`config.mk`:
```
export PLATFORM = ihp-sg13g2
export DESIGN_NAME = bolme_birimi
export DESIGN_NICKNAME = d
export VERILOG_FILES = /design/src/rtl/bolme_birimi.sv
export SDC_FILE = /design/constraint.sdc
export NUM_CORES = 1
export LEC_CHECK = 0
export BUFFER_PORTS_ARGS = -buffer_cell sg13g2_buf_2
export CORE_ASPECT_RATIO = 1.25
export CORE_UTILIZATION = 55
export DETAILED_ROUTE_END_ITERATION = 7
export GPL_ROUTABILITY_DRIVEN = 0
export PLACE_DENSITY = 0.75
export SYNTH_ARGS = -nofsm -noshare
export SYNTH_HDL_FRONTEND = slang
export SYNTH_SLANG_ARGS = --single-unit
```
`constraint.sdc`:
```
create_clock -name clk_i -period 6.15 [get_ports clk_i]
set_input_delay 0.9225 -clock clk_i [delete_from_list [all_inputs] [get_ports clk_i]]
set_output_delay 0.9225 -clock clk_i [all_outputs]
set_load 0.01 [all_outputs]
```
`src/rtl/bolme_birimi.sv`:
```
// bolme_birimi: radix-2 restoring divider for RV32M DIV/DIVU/REM/REMU
module bolme_birimi #(
   parameter int VERI_BIT = 32
) (
   input  logic                clk_i,
   input  logic                rst_i,
   input  logic                basla_i,
   input  logic                iptal_i,
   input  logic [1:0]          kontrol_i,
   input  logic [VERI_BIT-1:0] bolunen_i,
   input  logic [VERI_BIT-1:0] bolen_i,
   output logic                mesgul_o,
   output logic                gecerli_o,
   output logic [VERI_BIT-1:0] sonuc_o
);
   localparam int W  = VERI_BIT;
   localparam int SW = $clog2(VERI_BIT + 1);
   typedef enum logic [1:0] {BOSTA, HESAPLA, BITTI} durum_t;
   durum_t         durum_q, durum_d;
   logic [W-1:0]   kalan_q, kalan_d, bolum_q, bolum_d, bolen_q, bolen_d, sonuc_q, sonuc_d;
   logic [SW-1:0]  sayac_q, sayac_d;
   logic           kalan_sec_q, kalan_sec_d, bolum_neg_q, bolum_neg_d, kalan_neg_q, kalan_neg_d;
   logic           mesgul_q, mesgul_d, gecerli_q, gecerli_d;
   logic           isaretli, a_neg, b_neg, sifir, tasma;
   logic [W-1:0]   abs_a, abs_b, q_son, r_son;
   logic [W:0]     kaydir, deneme;
   assign isaretli = ~kontrol_i[0];
   assign a_neg    = isaretli & bolunen_i[W-1];
   assign b_neg    = isaretli & bolen_i[W-1];
   assign abs_a    = a_neg ? -bolunen_i : bolunen_i;
   assign abs_b    = b_neg ? -bolen_i : bolen_i;
   assign sifir    = bolen_i == '0;
   assign tasma    = isaretli && bolunen_i == {1'b1, {(W-1){1'b0}}} && (&bolen_i);
   assign kaydir   = {kalan_q, bolum_q[W-1]};
   assign deneme   = kaydir - {1'b0, bolen_q};
   assign q_son    = bolum_neg_q ? -bolum_q : bolum_q;
   assign r_son    = kalan_neg_q ? -kalan_q : kalan_q;
   assign mesgul_o  = mesgul_q;
   assign gecerli_o = gecerli_q;
   assign sonuc_o   = sonuc_q;
   // Next state: accept/bypass in BOSTA, one quotient bit per HESAPLA cycle, sign fix-up in BITTI
   always_comb begin
      durum_d     = durum_q;
      kalan_d     = kalan_q;
      bolum_d     = bolum_q;
      bolen_d     = bolen_q;
      sonuc_d     = sonuc_q;
      sayac_d     = sayac_q;
      kalan_sec_d = kalan_sec_q;
      bolum_neg_d = bolum_neg_q;
      kalan_neg_d = kalan_neg_q;
      mesgul_d    = mesgul_q;
      gecerli_d   = 1'b0;
      if (durum_q == BOSTA) begin
         if (basla_i && !iptal_i) begin
            kalan_sec_d = kontrol_i[1];
            bolum_neg_d = a_neg ^ b_neg && !sifir;
            kalan_neg_d = a_neg;
            bolen_d     = abs_b;
            kalan_d     = sifir ? abs_a : '0;
            bolum_d     = sifir ? '1 : abs_a;
            sayac_d     = SW'(VERI_BIT);
            mesgul_d    = 1'b1;
            durum_d     = (sifir || tasma) ? BITTI : HESAPLA;
         end
      end else if (iptal_i) begin
         durum_d  = BOSTA;
         mesgul_d = 1'b0;
      end else if (durum_q == HESAPLA) begin
         kalan_d = deneme[W] ? kaydir[W-1:0] : deneme[W-1:0];
         bolum_d = {bolum_q[W-2:0], ~deneme[W]};
         sayac_d = sayac_q - 1'b1;
         if (sayac_q == SW'(1)) begin
            durum_d  = BITTI;
            mesgul_d = 1'b0;
         end
      end else begin
         sonuc_d   = kalan_sec_q ? r_son : q_son;
         gecerli_d = 1'b1;
         mesgul_d  = 1'b0;
         durum_d   = BOSTA;
      end
   end
   // State and datapath registers with synchronous reset
   always_ff @(posedge clk_i) begin
      if (rst_i) begin
         durum_q     <= BOSTA;
         kalan_q     <= '0;
         bolum_q     <= '0;
         bolen_q     <= '0;
         sonuc_q     <= '0;
         sayac_q     <= '0;
         kalan_sec_q <= 1'b0;
         bolum_neg_q <= 1'b0;
         kalan_neg_q <= 1'b0;
         mesgul_q    <= 1'b0;
         gecerli_q   <= 1'b0;
      end else begin
         durum_q     <= durum_d;
         kalan_q     <= kalan_d;
         bolum_q     <= bolum_d;
         bolen_q     <= bolen_d;
         sonuc_q     <= sonuc_d;
         sayac_q     <= sayac_d;
         kalan_sec_q <= kalan_sec_d;
         bolum_neg_q <= bolum_neg_d;
         kalan_neg_q <= kalan_neg_d;
         mesgul_q    <= mesgul_d;
         gecerli_q   <= gecerli_d;
      end
   end
endmodule

```
`ihp-sg13g2_excerpts/config.mk`:
```
# Some lines of ihp-sg13g2/config.mk
# The design's config.mk overrides what is set with ?=.
export DONT_USE_CELLS += \
sg13g2_lgcp_1 \
sg13g2_sighold \
sg13g2_slgcp_1 \
sg13g2_dfrbp_2
export MIN_ROUTING_LAYER    ?= Metal2
export MAX_ROUTING_LAYER    ?= Metal5
```
`ihp-sg13g2_excerpts/tech.lef`:
```
# Some lines of ihp-sg13g2/lef/sg13g2_tech.lef
LAYER Metal1
  TYPE ROUTING ;
  DIRECTION HORIZONTAL ;
  PITCH 0.42 ;
  WIDTH 0.16 ;
END Metal1
LAYER Metal2
  TYPE ROUTING ;
  DIRECTION VERTICAL ;
  PITCH 0.48 ;
  WIDTH 0.20 ;
END Metal2
LAYER Metal3
  TYPE ROUTING ;
  DIRECTION HORIZONTAL ;
  PITCH 0.42 ;
  WIDTH 0.20 ;
END Metal3
LAYER Metal4
  TYPE ROUTING ;
  DIRECTION VERTICAL ;
  PITCH 0.48 ;
  WIDTH 0.20 ;
END Metal4
LAYER Metal5
  TYPE ROUTING ;
  DIRECTION HORIZONTAL ;
  PITCH 0.42 ;
  WIDTH 0.20 ;
END Metal5
# Some lines of ihp-sg13g2/lef/sg13g2_stdcell.lef
SITE CoreSite
  CLASS CORE ;
  SIZE 0.48 BY 3.78 ;
END CoreSite
```
`ihp-sg13g2_excerpts/setRC.tcl`:
```
# Some lines of ihp-sg13g2/setRC.tcl
# kohm/um and pF/um, for estimates until the routed wires are extracted.
set_layer_rc -layer Metal2 -resistance 2.53519E-03 -capacitance 1.69121E-04
set_layer_rc -layer Metal3 -resistance 1.54329E-03 -capacitance 1.82832E-04
set_layer_rc -layer Metal4 -resistance 6.31424E-04 -capacitance 1.66454E-04
set_layer_rc -layer Metal5 -resistance 6.84051E-04 -capacitance 8.57431E-05
set_wire_rc -signal -resistance 2.07259E-03 -capacitance 1.73072E-04
set_wire_rc -clock -resistance 2.48603E-03 -capacitance 1.44812E-04
```
`ihp-sg13g2_excerpts/cells.lib`:
```
/* Parts of the Liberty data used for synthesis and timing (excerpt, values as in the source). It
   holds, for a selection of cell families, the type with the most instances after synthesis of run
   1. Some cells of the worst setup path after synthesis of run 1 are included. Delay tables are
   given for some arcs of that path, cut to the rows and columns near its slews and loads. Of an
   arc's conditions, only those that set its delay on the path are kept. The other tables are
   samples, cut to their first index points. Everything else is left out. */
/* ihp-sg13g2/lib/sg13g2_stdcell_typ_1p20V_25C.lib */
library (sg13g2_stdcell_typ_1p20V_25C) {
  delay_model : table_lookup;
  capacitive_load_unit (1,pf);
  leakage_power_unit : "1pW";
  time_unit : "1ns";
  voltage_unit : "1V";
  input_threshold_pct_fall : 50;
  input_threshold_pct_rise : 50;
  nom_temperature : 25;
  nom_voltage : 1.2;
  output_threshold_pct_fall : 50;
  output_threshold_pct_rise : 50;
  slew_lower_threshold_pct_fall : 20;
  slew_lower_threshold_pct_rise : 20;
  slew_upper_threshold_pct_fall : 80;
  slew_upper_threshold_pct_rise : 80;
  operating_conditions (sg13g2_stdcell_typ_1p20V_25C) {
    process : 1;
    temperature : 25;
    voltage : 1.2;
  }
  power_lut_template (POWER_7x7ds1) {
    variable_1 : input_transition_time;
    variable_2 : total_output_net_capacitance;
  }
  lu_table_template (TIMING_DELAY_7x7ds1) {
    variable_1 : input_net_transition;
    variable_2 : total_output_net_capacitance;
  }
  cell (sg13g2_a21oi_1) {
    area : 9.072;
    cell_leakage_power : 114.477;
    pin (Y) {
      direction : "output";
      function : "!((A1*A2)+B1)";
      max_capacitance : 0.3;
    }
    pin (A1) {
      direction : "input";
      capacitance : 0.00301392;
    }
    pin (A2) {
      direction : "input";
      capacitance : 0.00304949;
    }
    pin (B1) {
      direction : "input";
      capacitance : 0.00287829;
    }
  }
  cell (sg13g2_a221oi_1) {
    area : 14.5152;
    pin (Y) {
      direction : "output";
      function : "!((A1*A2)+(B1*B2)+C1)";
      max_capacitance : 0.3;
      timing () {
        related_pin : "C1";
        timing_sense : negative_unate;
        timing_type : combinational;
        when : "(!A1 * !A2 * B1 * !B2)";
        cell_fall (TIMING_DELAY_7x7ds1) {
          index_1 ("0.0186, 0.0966");
          index_2 ("0.001, 0.0234, 0.039");
          values ( \
            "0.0251661, 0.0766591, 0.111326", \
            "0.0502462, 0.123242, 0.160686" \
          );
        }
      }
    }
    pin (A1) {
      direction : "input";
      capacitance : 0.00296655;
    }
    pin (A2) {
      direction : "input";
      capacitance : 0.00300247;
    }
    pin (B1) {
      direction : "input";
      capacitance : 0.00292453;
    }
    pin (B2) {
      direction : "input";
      capacitance : 0.00302059;
    }
    pin (C1) {
      direction : "input";
      capacitance : 0.0028559;
    }
  }
  cell (sg13g2_buf_1) {
    area : 7.2576;
    cell_leakage_power : 110.317;
    pin (X) {
      direction : "output";
      function : "A";
      max_capacitance : 0.3;
    }
    pin (A) {
      direction : "input";
      capacitance : 0.00226339;
    }
  }
  cell (sg13g2_buf_4) {
    area : 14.5152;
    pin (X) {
      direction : "output";
      function : "A";
      max_capacitance : 1.2;
      timing () {
        related_pin : "A";
        timing_sense : positive_unate;
        timing_type : combinational;
        cell_rise (TIMING_DELAY_7x7ds1) {
          index_1 ("0.0186, 0.0966");
          index_2 ("0.001, 0.0936, 0.156");
          values ( \
            "0.0708627, 0.146472, 0.190494", \
            "0.112562, 0.189354, 0.233147" \
          );
        }
      }
    }
    pin (A) {
      direction : "input";
      capacitance : 0.00370215;
    }
  }
  cell (sg13g2_nand2_1) {
    area : 7.2576;
    cell_leakage_power : 81.2456;
    pin (Y) {
      direction : "output";
      function : "!(A*B)";
      max_capacitance : 0.3;
    }
    pin (A) {
      direction : "input";
      capacitance : 0.00288593;
    }
    pin (B) {
      direction : "input";
      capacitance : 0.00297812;
    }
  }
  cell (sg13g2_nand3_1) {
    area : 9.072;
    pin (Y) {
      direction : "output";
      function : "!(A*B*C)";
      max_capacitance : 0.3;
      timing () {
        related_pin : "C";
        timing_sense : negative_unate;
        timing_type : combinational;
        cell_fall (TIMING_DELAY_7x7ds1) {
          index_1 ("0.0186, 0.0966, 0.174");
          index_2 ("0.001, 0.0234");
          values ( \
            "0.0571511, 0.192513", \
            "0.0828929, 0.223763", \
            "0.099889, 0.250183" \
          );
        }
      }
    }
    pin (A) {
      direction : "input";
      capacitance : 0.00287977;
    }
    pin (B) {
      direction : "input";
      capacitance : 0.00300949;
    }
    pin (C) {
      direction : "input";
      capacitance : 0.00297917;
    }
  }
  cell (sg13g2_nor2_1) {
    area : 7.2576;
    cell_leakage_power : 82.9235;
    pin (Y) {
      direction : "output";
      function : "!(A+B)";
      max_capacitance : 0.3;
      internal_power () {
        related_pin : "B";
        rise_power (POWER_7x7ds1) {
          index_1 ("0.0186, 0.0966");
          index_2 ("0.001, 0.0234");
          values ( \
            "0.00214703, 0.00254861", \
            "0.00206685, 0.00230515" \
          );
        }
      }
    }
    pin (A) {
      direction : "input";
      capacitance : 0.00304068;
    }
    pin (B) {
      direction : "input";
      capacitance : 0.00291906;
    }
  }
  cell (sg13g2_nor4_2) {
    area : 21.7728;
    pin (Y) {
      direction : "output";
      function : "!(A+B+C+D)";
      max_capacitance : 0.6;
      timing () {
        related_pin : "C";
        timing_sense : negative_unate;
        timing_type : combinational;
        cell_rise (TIMING_DELAY_7x7ds1) {
          index_1 ("0.0186, 0.0966, 0.174");
          index_2 ("0.001, 0.0468");
          values ( \
            "0.0914896, 0.366506", \
            "0.115165, 0.392629", \
            "0.13108, 0.416917" \
          );
        }
      }
    }
    pin (A) {
      direction : "input";
      capacitance : 0.00575888;
    }
    pin (B) {
      direction : "input";
      capacitance : 0.00571716;
    }
    pin (C) {
      direction : "input";
      capacitance : 0.00567206;
    }
    pin (D) {
      direction : "input";
      capacitance : 0.00553397;
    }
  }
  cell (sg13g2_o21ai_1) {
    area : 9.072;
    cell_leakage_power : 126.64;
    pin (Y) {
      direction : "output";
      function : "!((A1+A2)*B1)";
      max_capacitance : 0.3;
    }
    pin (A1) {
      direction : "input";
      capacitance : 0.00337155;
    }
    pin (A2) {
      direction : "input";
      capacitance : 0.0033406;
    }
    pin (B1) {
      direction : "input";
      capacitance : 0.00320963;
    }
  }
}
```
Word-level counts from Yosys, hierarchy flattened --
Cells that the tools add are included.
Operators by class: bitwise logic cells 8, $add $sub $neg 6, equality and inequality tests 6, muxes and demuxes 32, reductions and logical operators 16
Operator list (number):
- two-way mux 32 bit | 16
- negator 32 bit | 4
- subtractor 33 x 32 -> 33 bit | 1
- == test 32 bit (second input constant) | 1
- zero test 32 bit | 1
- AND reduction 32 bit | 1
- two-way mux 6 bit | 4
- two-way mux 2 bit | 6
- == test 6 x 1 -> 1 bit (second input constant) | 1
- two-way mux 1 bit | 6
- AND reduction 3 bit | 2
- subtractor 6 x 1 -> 6 bit (second input constant) | 1
- inverter 1 bit | 5
- logical AND 1 bit | 4
- != test 2 x 1 -> 1 bit (second input constant) | 2
- != test 4 x 3 -> 1 bit (second input constant) | 1
- AND reduction 2 bit | 2
- OR reduction 3 bit | 1
- AND 1 bit | 2
- == test 2 x 1 -> 1 bit (second input constant) | 1
- zero test 1 bit | 2
- zero test 2 bit | 1
- nonzero test 2 bit | 1
- logical OR 1 bit | 1
- bitwise XOR 1 bit | 1
Storage, ports and cells: output and inout bits 34, bits in registers 141

Longest topological paths before layout --
Gate-level depths: netlist of run 1.
depth after elaboration 7, depth in mapped cells 18

Least setup slack after synthesis of run 1 --
No wires, ideal clock.
path type input to register, from input bolunen_i[0], to register kalan_q[29], required time 6011 ps, path slack 3226 ps, setup time 139 ps, path buffers 5, stages 16, arrival time 2785 ps, path through buf_2 -> nor4_2 -> nand3_1 -> buf_1 -> or4_1 -> buf_2 -> or4_1 -> buf_2 -> nor4_2 -> and3_1 -> buf_4 -> a21oi_1 -> xnor2_1 -> o21ai_1 -> a221oi_1 -> a221oi_1
On the way: word-level cells in the longest chain between the ends 5
RTL lines:
- start: declaration | line 10 | input logic [VERI_BIT-1:0] bolunen_i,
- negator 32 bit | line 30 | assign abs_a = a_neg ? -bolunen_i : bolunen_i;
- two-way mux 32 bit | line 30
- two-way mux 32 bit | line 60 | kalan_d = sifir ? abs_a : '0;
- two-way mux 32 bit | line 55 | if (basla_i && !iptal_i) begin
- two-way mux 32 bit | line 54 | if (durum_q == BOSTA) begin
- end signal: assignment | line 100 | kalan_q <= kalan_d;
- end: declaration | line 20 | logic [W-1:0] kalan_q, kalan_d, bolum_q, bolum_d, bolen_q, bolen_d, sonuc_q, sonuc_d;
Every way passes these cells. The select of a mux whose other input is x is not followed. A chain may end at the register's enable or synchronous reset.

Worst setup path after layout of run 1 --
from input bolen_i[0], to register kalan_q[17]
On the way: word-level cells in the longest chain between the ends 4
RTL lines:
- start: declaration | line 11 | input logic [VERI_BIT-1:0] bolen_i,
- zero test 32 bit | line 32 | assign sifir = bolen_i == '0;
- two-way mux 32 bit | line 60
- two-way mux 32 bit | line 55
- two-way mux 32 bit | line 54
Every way passes these cells. The select of a mux whose other input is x is not followed.

Cells and area after synthesis of run 1, for the excerpt's cell types --
Cells by type:
- nor2_1 | number 254, area of all instances 1843.4 µm²
- buf_1 | number 191, area of all instances 1386.2 µm²
- a21oi_1 | number 175, area of all instances 1587.6 µm²
- nand2_1 | number 167, area of all instances 1212.0 µm²
- o21ai_1 | number 152, area of all instances 1378.9 µm²
- a221oi_1 | number 79, area of all instances 1146.7 µm²
- nand3_1 | number 35, area of all instances 317.5 µm²
- buf_4 | number 12, area of all instances 174.2 µm²
- nor4_2 | number 8, area of all instances 174.2 µm²
- types not in the excerpt (27) | number 741, area of all instances 13400.8 µm²
- all cells | number 1814, area of all instances 22621.6 µm²

Slew, load and delay along the worst setup path after synthesis of run 1 --
No wires, ideal clock.
Start of the path: path type input to register, arrival at the input port 0.9225 ns
Arc by arc:
- buf_2 | arc A to X, edges fall to fall, input transition 0.0000 ns, fanout 6, load 0.0207 pF, arc delay 0.0787 ns
- nor4_2 | arc B to Y, edges fall to rise, input transition 0.0437 ns, fanout 3, load 0.0092 pF, arc delay 0.1638 ns
- nand3_1 | arc C to Y, edges rise to fall, input transition 0.1392 ns, fanout 1, load 0.0022 pF, arc delay 0.1003 ns
- buf_1 | arc A to X, edges fall to fall, input transition 0.0530 ns, fanout 4, load 0.0111 pF, arc delay 0.0924 ns
- or4_1 | arc D to X, edges fall to fall, input transition 0.0446 ns, fanout 1, load 0.0026 pF, arc delay 0.1555 ns
- buf_2 | arc A to X, edges fall to fall, input transition 0.0407 ns, fanout 5, load 0.0147 pF, arc delay 0.0899 ns
- or4_1 | arc C to X, edges fall to fall, input transition 0.0362 ns, fanout 1, load 0.0026 pF, arc delay 0.1781 ns
- buf_2 | arc A to X, edges fall to fall, input transition 0.0407 ns, fanout 5, load 0.0177 pF, arc delay 0.0939 ns
- nor4_2 | arc C to Y, edges fall to rise, input transition 0.0404 ns, fanout 6, load 0.0176 pF, arc delay 0.1981 ns
- and3_1 | arc B to X, edges rise to rise, input transition 0.2116 ns, fanout 1, load 0.0039 pF, arc delay 0.1708 ns
- buf_4 | arc A to X, edges rise to rise, input transition 0.0395 ns, fanout 7, load 0.0207 pF, arc delay 0.0981 ns
- a21oi_1 | arc A1 to Y, edges rise to fall, input transition 0.0386 ns, fanout 1, load 0.0051 pF, arc delay 0.0648 ns
- xnor2_1 | arc B to Y, edges fall to fall, input transition 0.0589 ns, fanout 2, load 0.0061 pF, arc delay 0.1096 ns
- o21ai_1 | arc A2 to Y, edges fall to rise, input transition 0.0573 ns, fanout 1, load 0.0029 pF, arc delay 0.0870 ns
- a221oi_1 | arc C1 to Y, edges rise to fall, input transition 0.0713 ns, fanout 1, load 0.0030 pF, arc delay 0.0479 ns
- a221oi_1 | arc B2 to Y, edges fall to rise, input transition 0.0798 ns, fanout 1, load 0.0014 pF, arc delay 0.1337 ns
End of the path: arrival time 2.7849 ns, required time 6.0113 ns, path slack 3.2265 ns

==> impl_metrics.xml, run 1 <==
<?xml version="1.0" encoding="UTF-8"?>
<metrics>
  <group name="status">
    <metric name="outcome" unit="">complete, but fails checks</metric>
    <metric name="violated_checks" unit="">fanout limit</metric>
  </group>
  <group name="power">
    <metric name="power.clock.fraction" unit="%">37.9</metric>
    <metric name="vdd.ir_drop.worst" unit="uV">3230</metric>
    <metric name="power_report.internal_total" unit="mW">2.27</metric>
    <metric name="p_leak" unit="nW">1060</metric>
    <metric name="p_sw_share" unit="%">24.4</metric>
    <metric name="fraction_of_power_consumed_by_combinational_cells" unit="%">17.7</metric>
    <metric name="p_sw" unit="mW">0.734</metric>
    <metric name="pwr-share-seq" unit="%">44.4</metric>
    <metric name="overall_power_consumption" unit="mW">3.01</metric>
    <metric name="power.density_cell_area" unit="mW/mm^2">120</metric>
  </group>
  <group name="grt">
    <metric name="globalRoute.totalOverflow" unit="">0</metric>
    <metric name="antenna_found_initial" unit="">0</metric>
    <metric name="grt_pass1_wl" unit="um">81800</metric>
    <metric name="grt_max_degree" unit="">17</metric>
    <metric name="grt_util_overall" unit="%">12.3</metric>
    <metric name="grt_pass1_vias" unit="">12192</metric>
  </group>
  <group name="clock_network">
    <metric name="cts_made_buffers" unit="">49</metric>
    <metric name="cts_max_path_buffers" unit="">3</metric>
    <metric name="cts_hold_repair.buffers" unit="">0</metric>
    <metric name="clock_tree.htree_level_count" unit="">5</metric>
    <metric name="postCtsSetupRepairBufs" unit="">0</metric>
    <metric name="cts_tree" unit="">built</metric>
    <metric name="clock_tree.root_cell" unit="">sg13g2_buf_8</metric>
    <metric name="post_cts_resized" unit="">0</metric>
    <metric name="tritoncts_num_sinks" unit="">141</metric>
    <metric name="clk_transition_reported_paths" unit="ns">0.03</metric>
    <metric name="worst_skew_pair.late_latency" unit="ns">0.39</metric>
  </group>
  <group name="critical_path">
    <metric name="worstPathRequired" unit="ns">6.37</metric>
    <metric name="criticalPathCategory" unit="">input port to flip-flop</metric>
    <metric name="worstSetupStartpointType" unit="">input port</metric>
    <metric name="endpoint_kind" unit="">flip-flop</metric>
    <metric name="worst-path-max-fanout" unit="">8</metric>
    <metric name="critPathArrivalTime" unit="ns">3.51</metric>
  </group>
  <group name="synth">
    <metric name="ys_seq_elements" unit="">141</metric>
    <metric name="mappedNetlistArea" unit="mm^2">0.0226</metric>
    <metric name="synth.yosys.seq_area_share" unit="%">30.5</metric>
    <metric name="syn_area_per_cell" unit="um^2">12.5</metric>
    <metric name="synth.yosys.warnings" unit="">1</metric>
    <metric name="yosys-top-cells-area" unit="">sg13g2_dfrbpq_1 (31%), sg13g2_nor2_1 (8.1%), sg13g2_xnor2_1 (7.6%)</metric>
    <metric name="synth.top_cell.area_share" unit="%">30.5</metric>
    <metric name="post_synth_inst_count" unit="">1814</metric>
    <metric name="netlist-cell-type-count" unit="">36</metric>
    <metric name="synth_top_cell_by_area" unit="">sg13g2_dfrbpq_1</metric>
  </group>
  <group name="layout">
    <metric name="layout_common_cells" unit="">sg13g2_nor2_1 (254), sg13g2_a21oi_1 (175), sg13g2_nand2_1 (167)</metric>
    <metric name="mostFrequentLayoutCell" unit="">sg13g2_nor2_1</metric>
    <metric name="post_layout_nonfiller_instances" unit="">2012</metric>
    <metric name="antennaDiodeCount" unit="">0</metric>
    <metric name="num-nets-final" unit="">2071</metric>
    <metric name="layout-area-overhead-vs-synth" unit="%">11.0</metric>
    <metric name="drive_above_1_share" unit="%">8.15</metric>
  </group>
  <group name="placement">
    <metric name="place_ws" unit="ns">2.54</metric>
    <metric name="numPortBuffers" unit="">103</metric>
    <metric name="dp.cells" unit="">1950</metric>
    <metric name="detailedPlacementHpwl" unit="um">43200</metric>
  </group>
  <group name="route">
    <metric name="avgRoutedWirePerCell" unit="um">26.4</metric>
    <metric name="final_antenna_net_count" unit="">0</metric>
    <metric name="dr.first_iter.drc_count" unit="">992</metric>
    <metric name="post_drt_via_cell_ratio" unit="">6.43</metric>
    <metric name="vias" unit="">12932</metric>
    <metric name="dr.pass1.iters" unit="">5</metric>
    <metric name="drc" unit="">0</metric>
    <metric name="postRouteWirelength" unit="um">53200</metric>
  </group>
  <group name="timing">
    <metric name="finalSetupViolCount" unit="">0</metric>
    <metric name="timing.slew.headroom" unit="%">76.2</metric>
    <metric name="final_period_minus_worst_setup_slack" unit="ns">3.29</metric>
    <metric name="unrepaired_setup_endpoints_after_global_routing" unit="">false</metric>
    <metric name="max_fanout_violation_count" unit="">1</metric>
    <metric name="finClkSkew" unit="ns">0.0380</metric>
    <metric name="finalCritPeriodShare" unit="%">53.5</metric>
    <metric name="setup-tns-final" unit="ns">0</metric>
    <metric name="hold_ws" unit="ns">0.295</metric>
    <metric name="tightestPinTransition" unit="ns">0.598</metric>
    <metric name="setup_ws" unit="ns">2.86</metric>
    <metric name="max_freq" unit="GHz">0.304</metric>
    <metric name="slew_viol_final" unit="">0</metric>
    <metric name="hold_viol" unit="">0</metric>
  </group>
  <group name="die">
    <metric name="core_area" unit="mm^2">0.0404</metric>
    <metric name="design.die.area" unit="mm^2">0.0566</metric>
    <metric name="num_rows" unit="">59</metric>
    <metric name="well_tap_count" unit="">0</metric>
    <metric name="die_h" unit="um">262</metric>
    <metric name="floorplan.initialDensity" unit="%">56.1</metric>
    <metric name="die_w" unit="um">216</metric>
    <metric name="boundaryPins" unit="">104</metric>
  </group>
  <group name="run">
    <metric name="max_cap_check_violation_count" unit="">0</metric>
  </group>
  <group name="hold_path">
    <metric name="hold_class" unit="">flip-flop to flip-flop</metric>
  </group>
</metrics>
-- area by class of cell --
type	instances	area, um^2
multi-input cells	1343	13200
clock inverters	13	70.8
clock buffers	49	1500
tie cells	141	1020
inverters	86	468
repair buffers	239	1920
flip-flops and latches	141	6910
fillers	2233	15300
-- state kept, by name, indices dropped and copies added (netlist names), 2 cells and up --
register,count
bolen_q,32
bolum_q,32
durum_q,2
kalan_q,32
sayac_q,6
sonuc_o,32
-- power groups by stage --
stage | sequential, mW | combinational [mW] | clock (mW)
6_report | 1.34 | 0.533 | 1.14
4_1_cts | 1.33 | 0.524 | 1.14
3_5_place_dp | 1.34 | 0.519 | 0
5_1_grt | 1.34 | 0.590 | 1.19
3_3_place_gp | 1.34 | 0.509 | 0
2_1_floorplan | 1.31 | 0.442 | 0
-- kinds of logic after synthesis --
logic type,share of synthesized area [%]
multiplexers,0.561
XOR/XNOR,10.0
AND/OR/NAND/NOR,28.5
flip-flops,30.5
other,0.0321
buffers and inverters,11.1
AO/OA/AOI/OAI,19.4
-- routing by layer --
layer | global-route usage [%] | vias up | routed length, um
Metal5 | 0 | - | 82
Metal4 | 0.793 | 14 | 3810
Metal3 | 18.3 | 588 | 22400
Metal2 | 31.6 | 5912 | 26900
Metal1 | - | 6418 | -
-- worst paths after layout --
path | startpoint | end | slack [ns] | depth (start not counted)
worst max-delay path | bolen_i[0] | kalan_q[17]$_SDFFE_PP0P_ | 2.86 | 13
worst min-delay path | sonuc_o[4]$_SDFFE_PP0P_ | sonuc_o[4]$_SDFFE_PP0P_ | 0.30 | 2
worst max register to register | bolum_q[31]$_SDFFE_PP0P_ | kalan_q[7]$_SDFFE_PP0P_ | 2.90 | 14
worst min register to register | sonuc_o[4]$_SDFFE_PP0P_ | sonuc_o[4]$_SDFFE_PP0P_ | 0.30 | 2
-- through the flow --
step | utilization [%] | instance area (um^2)
2_1_floorplan | - | 23600
3_3_place_gp | 58.3 | 23500
3_5_place_dp | 58.3 | 23500
5_1_grt | 62.2 | 25100
4_1_cts | 62.2 | 25100
6_report | 62.2 | 25100
-- critical path, cell delays in order --
cell and delay [ns]:
sg13g2_buf_2 0.09, sg13g2_or4_1 0.25, sg13g2_or4_1 0.19, sg13g2_nor4_2 0.14, sg13g2_nand4_1 0.31, sg13g2_or3_1 0.26, sg13g2_nor3_2 0.22, sg13g2_nand3_1 0.32
sg13g2_buf_1 0.23, sg13g2_buf_1 0.19, sg13g2_o21ai_1 0.16, sg13g2_a221oi_1 0.08, sg13g2_a221oi_1 0.15
-- synthesized netlist by cell type --
cell             number
sg13g2_or4_1         20
sg13g2_nand3b_1       9
sg13g2_or2_1         19
sg13g2_nor2b_1       44
sg13g2_and2_1        14
sg13g2_a22oi_1        9
sg13g2_nor4_2         8
sg13g2_xnor2_1      118
sg13g2_buf_4         12
sg13g2_mux2_1         7
sg13g2_nand3_1       35
sg13g2_xor2_1        38
sg13g2_nor4_1        20
sg13g2_a21oi_1      175
sg13g2_or3_1          6
sg13g2_a221oi_1      79
sg13g2_buf_8          5
sg13g2_tiehi          1
sg13g2_and4_1         1
sg13g2_a21o_1        12
sg13g2_a21oi_2        1
sg13g2_nor3_2         1
sg13g2_nand4_1       18
sg13g2_nand2_1      167
sg13g2_buf_16         1
sg13g2_and3_1         7
sg13g2_buf_2         34
sg13g2_nor2_2         1
sg13g2_nand2b_1      48
sg13g2_dfrbpq_1     141
sg13g2_inv_1         86
sg13g2_buf_1        191
sg13g2_nor2_1       254
sg13g2_nor3_1        79
sg13g2_nand2b_2       1
sg13g2_o21ai_1      152
No activity file was read; power rests on OpenSTA's default activity.
==> inputs of run 2 (changes only) <==
ABC_AREA = 1   (was unset)
PLACE_DENSITY = 0.78   (was 0.75)
clock period = 2.7 ns   (was 6.15 ns; I/O delays follow)
==> impl_metrics.xml, run 2 <==
<?xml version="1.0" encoding="UTF-8"?>
<metrics>
  <group name="layout">
    <metric name="drive_above_1_share" unit="%">19.0</metric>
    <metric name="layout_common_cells" unit="">sg13g2_buf_1 (661), sg13g2_a21oi_1 (187), sg13g2_o21ai_1 (158)</metric>
    <metric name="post-route-cell-area" unit="mm^2">0.0293</metric>
    <metric name="antennaDiodeCount" unit="">0</metric>
    <metric name="num-nets-final" unit="">2576</metric>
    <metric name="mostFrequentLayoutCell" unit="">sg13g2_buf_1</metric>
    <metric name="layout-area-overhead-vs-synth" unit="%">44.4</metric>
  </group>
  <group name="route">
    <metric name="routedLengthmetal2" unit="um">31400</metric>
    <metric name="dr.pass1.iters" unit="">7</metric>
    <metric name="dr.first_iter.drc_count" unit="">2339</metric>
    <metric name="detailroute.wirelength.metal3" unit="um">27400</metric>
    <metric name="route.metal4.wl" unit="um">16700</metric>
    <metric name="post_drt_via_cell_ratio" unit="">6.67</metric>
    <metric name="avgRoutedWirePerCell" unit="um">30.3</metric>
    <metric name="final_antenna_net_count" unit="">0</metric>
    <metric name="postRouteWirelength" unit="um">76300</metric>
    <metric name="drc" unit="">0</metric>
    <metric name="vias" unit="">16800</metric>
  </group>
  <group name="critical_path">
    <metric name="criticalPathCategory" unit="">flip-flop to flip-flop</metric>
    <metric name="worstSetupStartpointType" unit="">flip-flop</metric>
    <metric name="timing.critical_path.from" unit="">bolen_q[0]$_SDFFE_PP0P_</metric>
    <metric name="worst-path-max-fanout" unit="">8</metric>
    <metric name="worstPathRequired" unit="ns">2.96</metric>
    <metric name="endpoint_kind" unit="">flip-flop</metric>
    <metric name="critPathArrivalTime" unit="ns">4.55</metric>
    <metric name="cpPeakStageDelay" unit="ns">0.20</metric>
    <metric name="timing.reg2reg.setup_slack" unit="ns">-1.60</metric>
    <metric name="rr_startpoint" unit="">bolen_q[0]$_SDFFE_PP0P_</metric>
    <metric name="crit_top_cell" unit="">sg13g2_nand2_2</metric>
    <metric name="worst_reg_to_reg_cells" unit="">46</metric>
    <metric name="timing.rr.end" unit="">kalan_q[14]$_SDFFE_PP0P_</metric>
    <metric name="timing.critical_path.slowest_stage_cell" unit="">sg13g2_dfrbpq_2</metric>
  </group>
  <group name="power">
    <metric name="power_report.internal_total" unit="mW">5.75</metric>
    <metric name="power.density_cell_area" unit="mW/mm^2">277</metric>
    <metric name="p_leak" unit="nW">691</metric>
    <metric name="p_sw" unit="mW">2.34</metric>
    <metric name="fraction_of_power_consumed_by_combinational_cells" unit="%">29.0</metric>
    <metric name="vdd.ir_drop.worst" unit="uV">17800</metric>
    <metric name="pwr-share-seq" unit="%">38.0</metric>
    <metric name="power.clock.fraction" unit="%">33.0</metric>
    <metric name="p_sw_share" unit="%">28.9</metric>
  </group>
  <group name="grt">
    <metric name="grt_max_degree" unit="">17</metric>
    <metric name="globalRoute.totalOverflow" unit="">0</metric>
    <metric name="grt_pass1_vias" unit="">14560</metric>
    <metric name="grt_pass1_wl" unit="um">101000</metric>
    <metric name="antenna_found_initial" unit="">0</metric>
    <metric name="grt_util_overall" unit="%">17.0</metric>
  </group>
  <group name="clock_network">
    <metric name="cts_hold_repair.buffers" unit="">0</metric>
    <metric name="clock_tree.root_cell" unit="">sg13g2_buf_8</metric>
    <metric name="worst_skew_pair.late_latency" unit="ns">0.38</metric>
    <metric name="clock_tree.htree_level_count" unit="">5</metric>
    <metric name="clk_transition_reported_paths" unit="ns">0.04</metric>
    <metric name="cts_made_buffers" unit="">49</metric>
    <metric name="tritoncts_num_sinks" unit="">141</metric>
    <metric name="cts_tree" unit="">built</metric>
    <metric name="cts_max_path_buffers" unit="">3</metric>
  </group>
  <group name="timing">
    <metric name="finClkSkew" unit="ns">0.0121</metric>
    <metric name="hold_viol" unit="">0</metric>
    <metric name="setup_ws" unit="ns">-1.60</metric>
    <metric name="max_fanout_violation_count" unit="">1</metric>
    <metric name="timing.slew.headroom" unit="%">77.6</metric>
    <metric name="tightestPinTransition" unit="ns">0.561</metric>
    <metric name="finalSetupViolCount" unit="">81</metric>
    <metric name="final_period_minus_worst_setup_slack" unit="ns">4.30</metric>
    <metric name="finalCritPeriodShare" unit="%">159</metric>
    <metric name="slew_viol_final" unit="">0</metric>
    <metric name="unrepaired_setup_endpoints_after_global_routing" unit="">true</metric>
    <metric name="max_freq" unit="GHz">0.233</metric>
  </group>
  <group name="synth">
    <metric name="yosys-top-cells-area" unit="">sg13g2_dfrbpq_1 (34%), sg13g2_a21oi_1 (11%), sg13g2_nand2_1 (7.6%)</metric>
    <metric name="syn_area_per_cell" unit="um^2">12.6</metric>
    <metric name="ys_seq_elements" unit="">141</metric>
    <metric name="synth_top_cell_by_area" unit="">sg13g2_dfrbpq_1</metric>
    <metric name="synth.yosys.seq_area_share" unit="%">34.1</metric>
    <metric name="synth.yosys.warnings" unit="">1</metric>
    <metric name="post-synth-top-count-cell" unit="">sg13g2_a21oi_1</metric>
    <metric name="post_synth_inst_count" unit="">1612</metric>
    <metric name="mappedNetlistArea" unit="mm^2">0.0203</metric>
    <metric name="netlist-cell-type-count" unit="">34</metric>
    <metric name="synth.top_cell.area_share" unit="%">34.1</metric>
    <metric name="synth-main-ff-cell" unit="">sg13g2_dfrbpq_1</metric>
    <metric name="synth_common_cells" unit="">sg13g2_a21oi_1 (244), sg13g2_nand2_1 (212), sg13g2_o21ai_1 (158)</metric>
  </group>
  <group name="die">
    <metric name="boundaryPins" unit="">104</metric>
    <metric name="core_area" unit="mm^2">0.0363</metric>
    <metric name="num_rows" unit="">56</metric>
    <metric name="design.die.area" unit="mm^2">0.0516</metric>
    <metric name="well_tap_count" unit="">0</metric>
    <metric name="die_w" unit="um">207</metric>
    <metric name="die_h" unit="um">250</metric>
    <metric name="floorplan.initialDensity" unit="%">55.9</metric>
  </group>
  <group name="status">
    <metric name="outcome" unit="">complete, but fails checks</metric>
    <metric name="violated_checks" unit="">fanout limit, setup timing</metric>
  </group>
  <group name="hold_path">
    <metric name="min-delay-start" unit="">bolen_i[12]</metric>
    <metric name="hold_path_depth" unit="">3</metric>
    <metric name="hold-path-endpoint" unit="">bolen_q[12]$_SDFFE_PP0P_</metric>
    <metric name="hold_class" unit="">input port to flip-flop</metric>
  </group>
  <group name="placement">
    <metric name="place_ws" unit="ns">-0.800</metric>
    <metric name="placed_area" unit="mm^2">0.0238</metric>
    <metric name="detailedPlacementHpwl" unit="um">39000</metric>
    <metric name="numPortBuffers" unit="">103</metric>
  </group>
  <group name="run">
    <metric name="max_cap_check_violation_count" unit="">0</metric>
  </group>
</metrics>
run 2: power by group through the flow:
stage / Sequential (mW) / Combinational (mW) / Clock (mW)
floorplan: 3.04 / 0.835 / 0
global placement: 3.07 / 1.18 / 0
detailed placement: 3.07 / 1.22 / 0
CTS: 3.05 / 1.76 / 2.58
global route: 3.08 / 2.44 / 2.75
finish: 3.08 / 2.35 / 2.67
run 2: worst max path at each step:
stage | end | cells past startpoint | slack [ns]
3_5_place_dp | bolum_q[12]$_SDFFE_PP0P_ | 38 | -0.80
4_1_cts | kalan_q[18]$_SDFFE_PP0P_ | 43 | -0.53
6_report | kalan_q[14]$_SDFFE_PP0P_ | 46 | -1.60
5_1_grt | kalan_q[14]$_SDFFE_PP0P_ | 46 | -1.75
3_3_place_gp | bolum_q[12]$_SDFFE_PP0P_ | 38 | -0.64
2_1_floorplan | kalan_q[29]$_SDFFE_PP0P_ | 37 | -0.30
run 2: cell families (layout without fill, tap and decap cells):
| kind of cell | Yosys count | in the layout | share of synthesized area (%) |
|---|---|---|---|
| AOI/OAI and AO/OA | 442 | 442 | 20.3 |
| buffers and inverters | 262 | 1027 | 10.6 |
| other | 1 | 141 | 0.0358 |
| xor gates and xnor gates | 95 | 95 | 6.81 |
| and+or+nand+nor | 671 | 671 | 28.2 |
| DFF | 141 | 141 | 34.1 |
run 2: final cells by class:
cell class,count,area [um^2]
multi-input cells,1208,11900
clock inverters,13,70.8
flip-flops and latches,141,6920
fillers,1341,7010
clock buffers,49,1500
tie cells,141,1020
inverters,152,963
repair buffers,813,6930
run 2: through the flow:
step	hold WS, ns	util (%)	cells	power, mW	TNS, ns
after floorplan	0.283	-	1752	3.88	-16.68
after global placement	0.291	65.6	2097	4.25	-40.66
after detailed placement	0.297	65.6	2097	4.29	-47.82
after CTS	0.217	76.9	2453	7.39	-28.09
after global routing	0.232	80.7	2517	8.27	-87.35
final	0.256	80.7	2517	8.09	-74.83
run 2: what timing repair did:
action,CTS,global route
setup endpoints to repair,74,84
endpoints found under the hold margin,0,0
pin swaps,39,71
gates resized for setup,67,161
setup buffers,299,111
run 2: metal layers:
metal	share of wire (%)	track usage, %
Metal3	36	21.8
Metal5	1.1	0.0480
Metal4	22	6.84
Metal2	41	42.3
run 2: worst max-delay path: cells and delay by family, from the launching register on:
family	cells	cell delay [ns]
DFF	1	0.20
and+or+nand+nor	37	3.09
AOI/OAI and AO/OA	2	0.24
buffers and inverters	7	0.66
==> inputs of run 3 (changes only) <==
PLACE_DENSITY = 0.77   (was 0.78)
==> impl_metrics.xml, run 3 (same netlist as run 2, synthesis figures left out) <==
<?xml version="1.0" encoding="UTF-8"?>
<metrics>
  <group name="route">
    <metric name="post_drt_via_cell_ratio" unit="">6.30</metric>
    <metric name="dr.pass1.iters" unit="">5</metric>
    <metric name="drc" unit="">0</metric>
    <metric name="vias" unit="">15904</metric>
    <metric name="avgRoutedWirePerCell" unit="um">27.2</metric>
    <metric name="postRouteWirelength" unit="um">68600</metric>
    <metric name="dr.first_iter.drc_count" unit="">1921</metric>
    <metric name="final_antenna_net_count" unit="">0</metric>
  </group>
  <group name="clock_network">
    <metric name="clk_transition_reported_paths" unit="ns">0.03</metric>
    <metric name="cts_made_buffers" unit="">49</metric>
    <metric name="cts_tree" unit="">built</metric>
    <metric name="tritoncts_num_sinks" unit="">141</metric>
    <metric name="worst_skew_pair.late_latency" unit="ns">0.37</metric>
    <metric name="cts_hold_repair.buffers" unit="">0</metric>
    <metric name="cts_max_path_buffers" unit="">3</metric>
    <metric name="clock_tree.htree_level_count" unit="">5</metric>
    <metric name="clock_tree.root_cell" unit="">sg13g2_buf_8</metric>
  </group>
  <group name="grt">
    <metric name="grt_max_degree" unit="">17</metric>
    <metric name="grt_pass1_vias" unit="">14300</metric>
    <metric name="globalRoute.totalOverflow" unit="">0</metric>
    <metric name="grt_pass1_wl" unit="um">95600</metric>
    <metric name="antenna_found_initial" unit="">0</metric>
    <metric name="grt_util_overall" unit="%">16.0</metric>
  </group>
  <group name="critical_path">
    <metric name="timing.critical_path.max_delay_family" unit="">simple AND/OR/NAND/NOR gates</metric>
    <metric name="rr_startpoint" unit="">bolen_q[1]$_SDFFE_PP0P_</metric>
    <metric name="endpoint_kind" unit="">flip-flop</metric>
    <metric name="timing.reg2reg.setup_slack" unit="ns">-1.29</metric>
    <metric name="worstSetupStartpointType" unit="">flip-flop</metric>
    <metric name="timing.critical_path.slowest_stage_cell" unit="">sg13g2_dfrbpq_1</metric>
    <metric name="criticalPathCategory" unit="">flip-flop to flip-flop</metric>
    <metric name="crit_top_cell" unit="">sg13g2_buf_1</metric>
    <metric name="worst-path-max-fanout" unit="">3</metric>
    <metric name="timing.critical_path.from" unit="">bolen_q[1]$_SDFFE_PP0P_</metric>
    <metric name="worstPathRequired" unit="ns">2.94</metric>
    <metric name="critPathArrivalTime" unit="ns">4.23</metric>
    <metric name="worstPathBufferInverterCount" unit="">18</metric>
    <metric name="cpPeakStageDelay" unit="ns">0.18</metric>
  </group>
  <group name="layout">
    <metric name="layout-area-overhead-vs-synth" unit="%">43.3</metric>
    <metric name="drive_above_1_share" unit="%">18.2</metric>
    <metric name="num-nets-final" unit="">2585</metric>
    <metric name="layout_common_cells" unit="">sg13g2_buf_1 (670), sg13g2_a21oi_1 (203), sg13g2_o21ai_1 (158)</metric>
    <metric name="post-route-cell-area" unit="mm^2">0.0290</metric>
    <metric name="fill_cells" unit="">1396</metric>
    <metric name="final_core_utilization" unit="%">80.0</metric>
    <metric name="mostFrequentLayoutCell" unit="">sg13g2_buf_1</metric>
    <metric name="antennaDiodeCount" unit="">0</metric>
    <metric name="post_layout_nonfiller_instances" unit="">2526</metric>
  </group>
  <group name="status">
    <metric name="violated_checks" unit="">fanout limit, setup timing</metric>
    <metric name="outcome" unit="">complete, but fails checks</metric>
  </group>
  <group name="timing">
    <metric name="hold_viol" unit="">0</metric>
    <metric name="unrepaired_setup_endpoints_after_global_routing" unit="">true</metric>
    <metric name="finalCritPeriodShare" unit="%">148</metric>
    <metric name="final_period_minus_worst_setup_slack" unit="ns">3.99</metric>
    <metric name="max_freq" unit="GHz">0.251</metric>
    <metric name="timing.slew.headroom" unit="%">79.9</metric>
    <metric name="finalSetupViolCount" unit="">82</metric>
    <metric name="slew_viol_final" unit="">0</metric>
    <metric name="setup_ws" unit="ns">-1.29</metric>
    <metric name="finClkSkew" unit="ns">0.00844</metric>
    <metric name="max_fanout_violation_count" unit="">1</metric>
    <metric name="tightestPinTransition" unit="ns">0.504</metric>
  </group>
  <group name="placement">
    <metric name="detailedPlacementHpwl" unit="um">38600</metric>
    <metric name="numPortBuffers" unit="">103</metric>
    <metric name="dp.cells" unit="">2105</metric>
    <metric name="placed_area" unit="mm^2">0.0238</metric>
  </group>
  <group name="die">
    <metric name="core_area" unit="mm^2">0.0363</metric>
    <metric name="boundaryPins" unit="">104</metric>
    <metric name="floorplan.initialDensity" unit="%">55.9</metric>
    <metric name="well_tap_count" unit="">0</metric>
    <metric name="die_h" unit="um">250</metric>
    <metric name="die_w" unit="um">207</metric>
    <metric name="num_rows" unit="">56</metric>
    <metric name="design.die.area" unit="mm^2">0.0516</metric>
  </group>
  <group name="run">
    <metric name="max_cap_check_violation_count" unit="">0</metric>
  </group>
  <group name="power">
    <metric name="power.density_cell_area" unit="mW/mm^2">264</metric>
    <metric name="p_leak" unit="nW">690</metric>
    <metric name="vdd.ir_drop.worst" unit="uV">8920</metric>
    <metric name="overall_power_consumption" unit="mW">7.68</metric>
  </group>
  <group name="hold_path">
    <metric name="min-delay-start" unit="">rst_i</metric>
    <metric name="hold_class" unit="">input port to flip-flop</metric>
  </group>
</metrics>
## run 3: path summary, 6_finish.rpt
kind,end,cells after the start
max,kalan_q[20]$_SDFFE_PP0P_,42
min,bolen_q[1]$_SDFFE_PP0P_,2
max reg2reg,kalan_q[20]$_SDFFE_PP0P_,42
min reg2reg,sonuc_o[16]$_SDFFE_PP0P_,2
## run 3: worst reg2reg max path, delay by kind of cell, from the launching register on
family / cells / stage delay (ns)
and+or+nand+nor: 21 / 1.99
buffers and inverters: 18 / 1.41
DFF: 1 / 0.18
AOI/OAI and AO/OA: 3 / 0.31
## run 3: stage by stage
step / setup slack, ns / hold slack [ns] / setup TNS [ns]
detailed placement: -0.791 / 0.297 / -47.85
global route: -1.45 / 0.175 / -84.36
global placement: -0.664 / 0.292 / -41.17
CTS: -0.507 / 0.181 / -27.70
floorplan: -0.304 / 0.283 / -16.68
finish: -1.29 / 0.191 / -67.69
## run 3: metal layers
metal   up-vias  wire length (um)  track usage (%)
Metal5        -               312           0.0686
Metal4       68             12600             4.73
Metal3     1624             25500             21.3
Metal2     7090             30100             40.2
Metal1     7122                 -                -
## run 3: final cells by class
cell class	instances	area, um^2	share of cell area (%)
Timing Repair Buffer	822	6780	23.4
Multi-Input combinational cell	1208	11800	40.6
Clock buffer	49	1500	5.18
Inverter	152	951	3.28
Sequential cell	141	6910	23.8
Tie cell	141	1020	3.52
Clock inverter	13	70.8	0.244
## run 3: timing repair
| item | in CTS | in global routing |
|---|---|---|
| setup buffers | 330 | 118 |
| setup endpoints to repair | 74 | 89 |
| pin swaps | 35 | 94 |
| resized for setup | 44 | 141 |
## run 3: report_power, final
part | total [mW] | internal, mW | switching [mW]
Sequential | 3.07 | 2.97 | 0.0959
Combinational | 2.02 | 0.860 | 1.16
Clock | 2.59 | 1.77 | 0.818
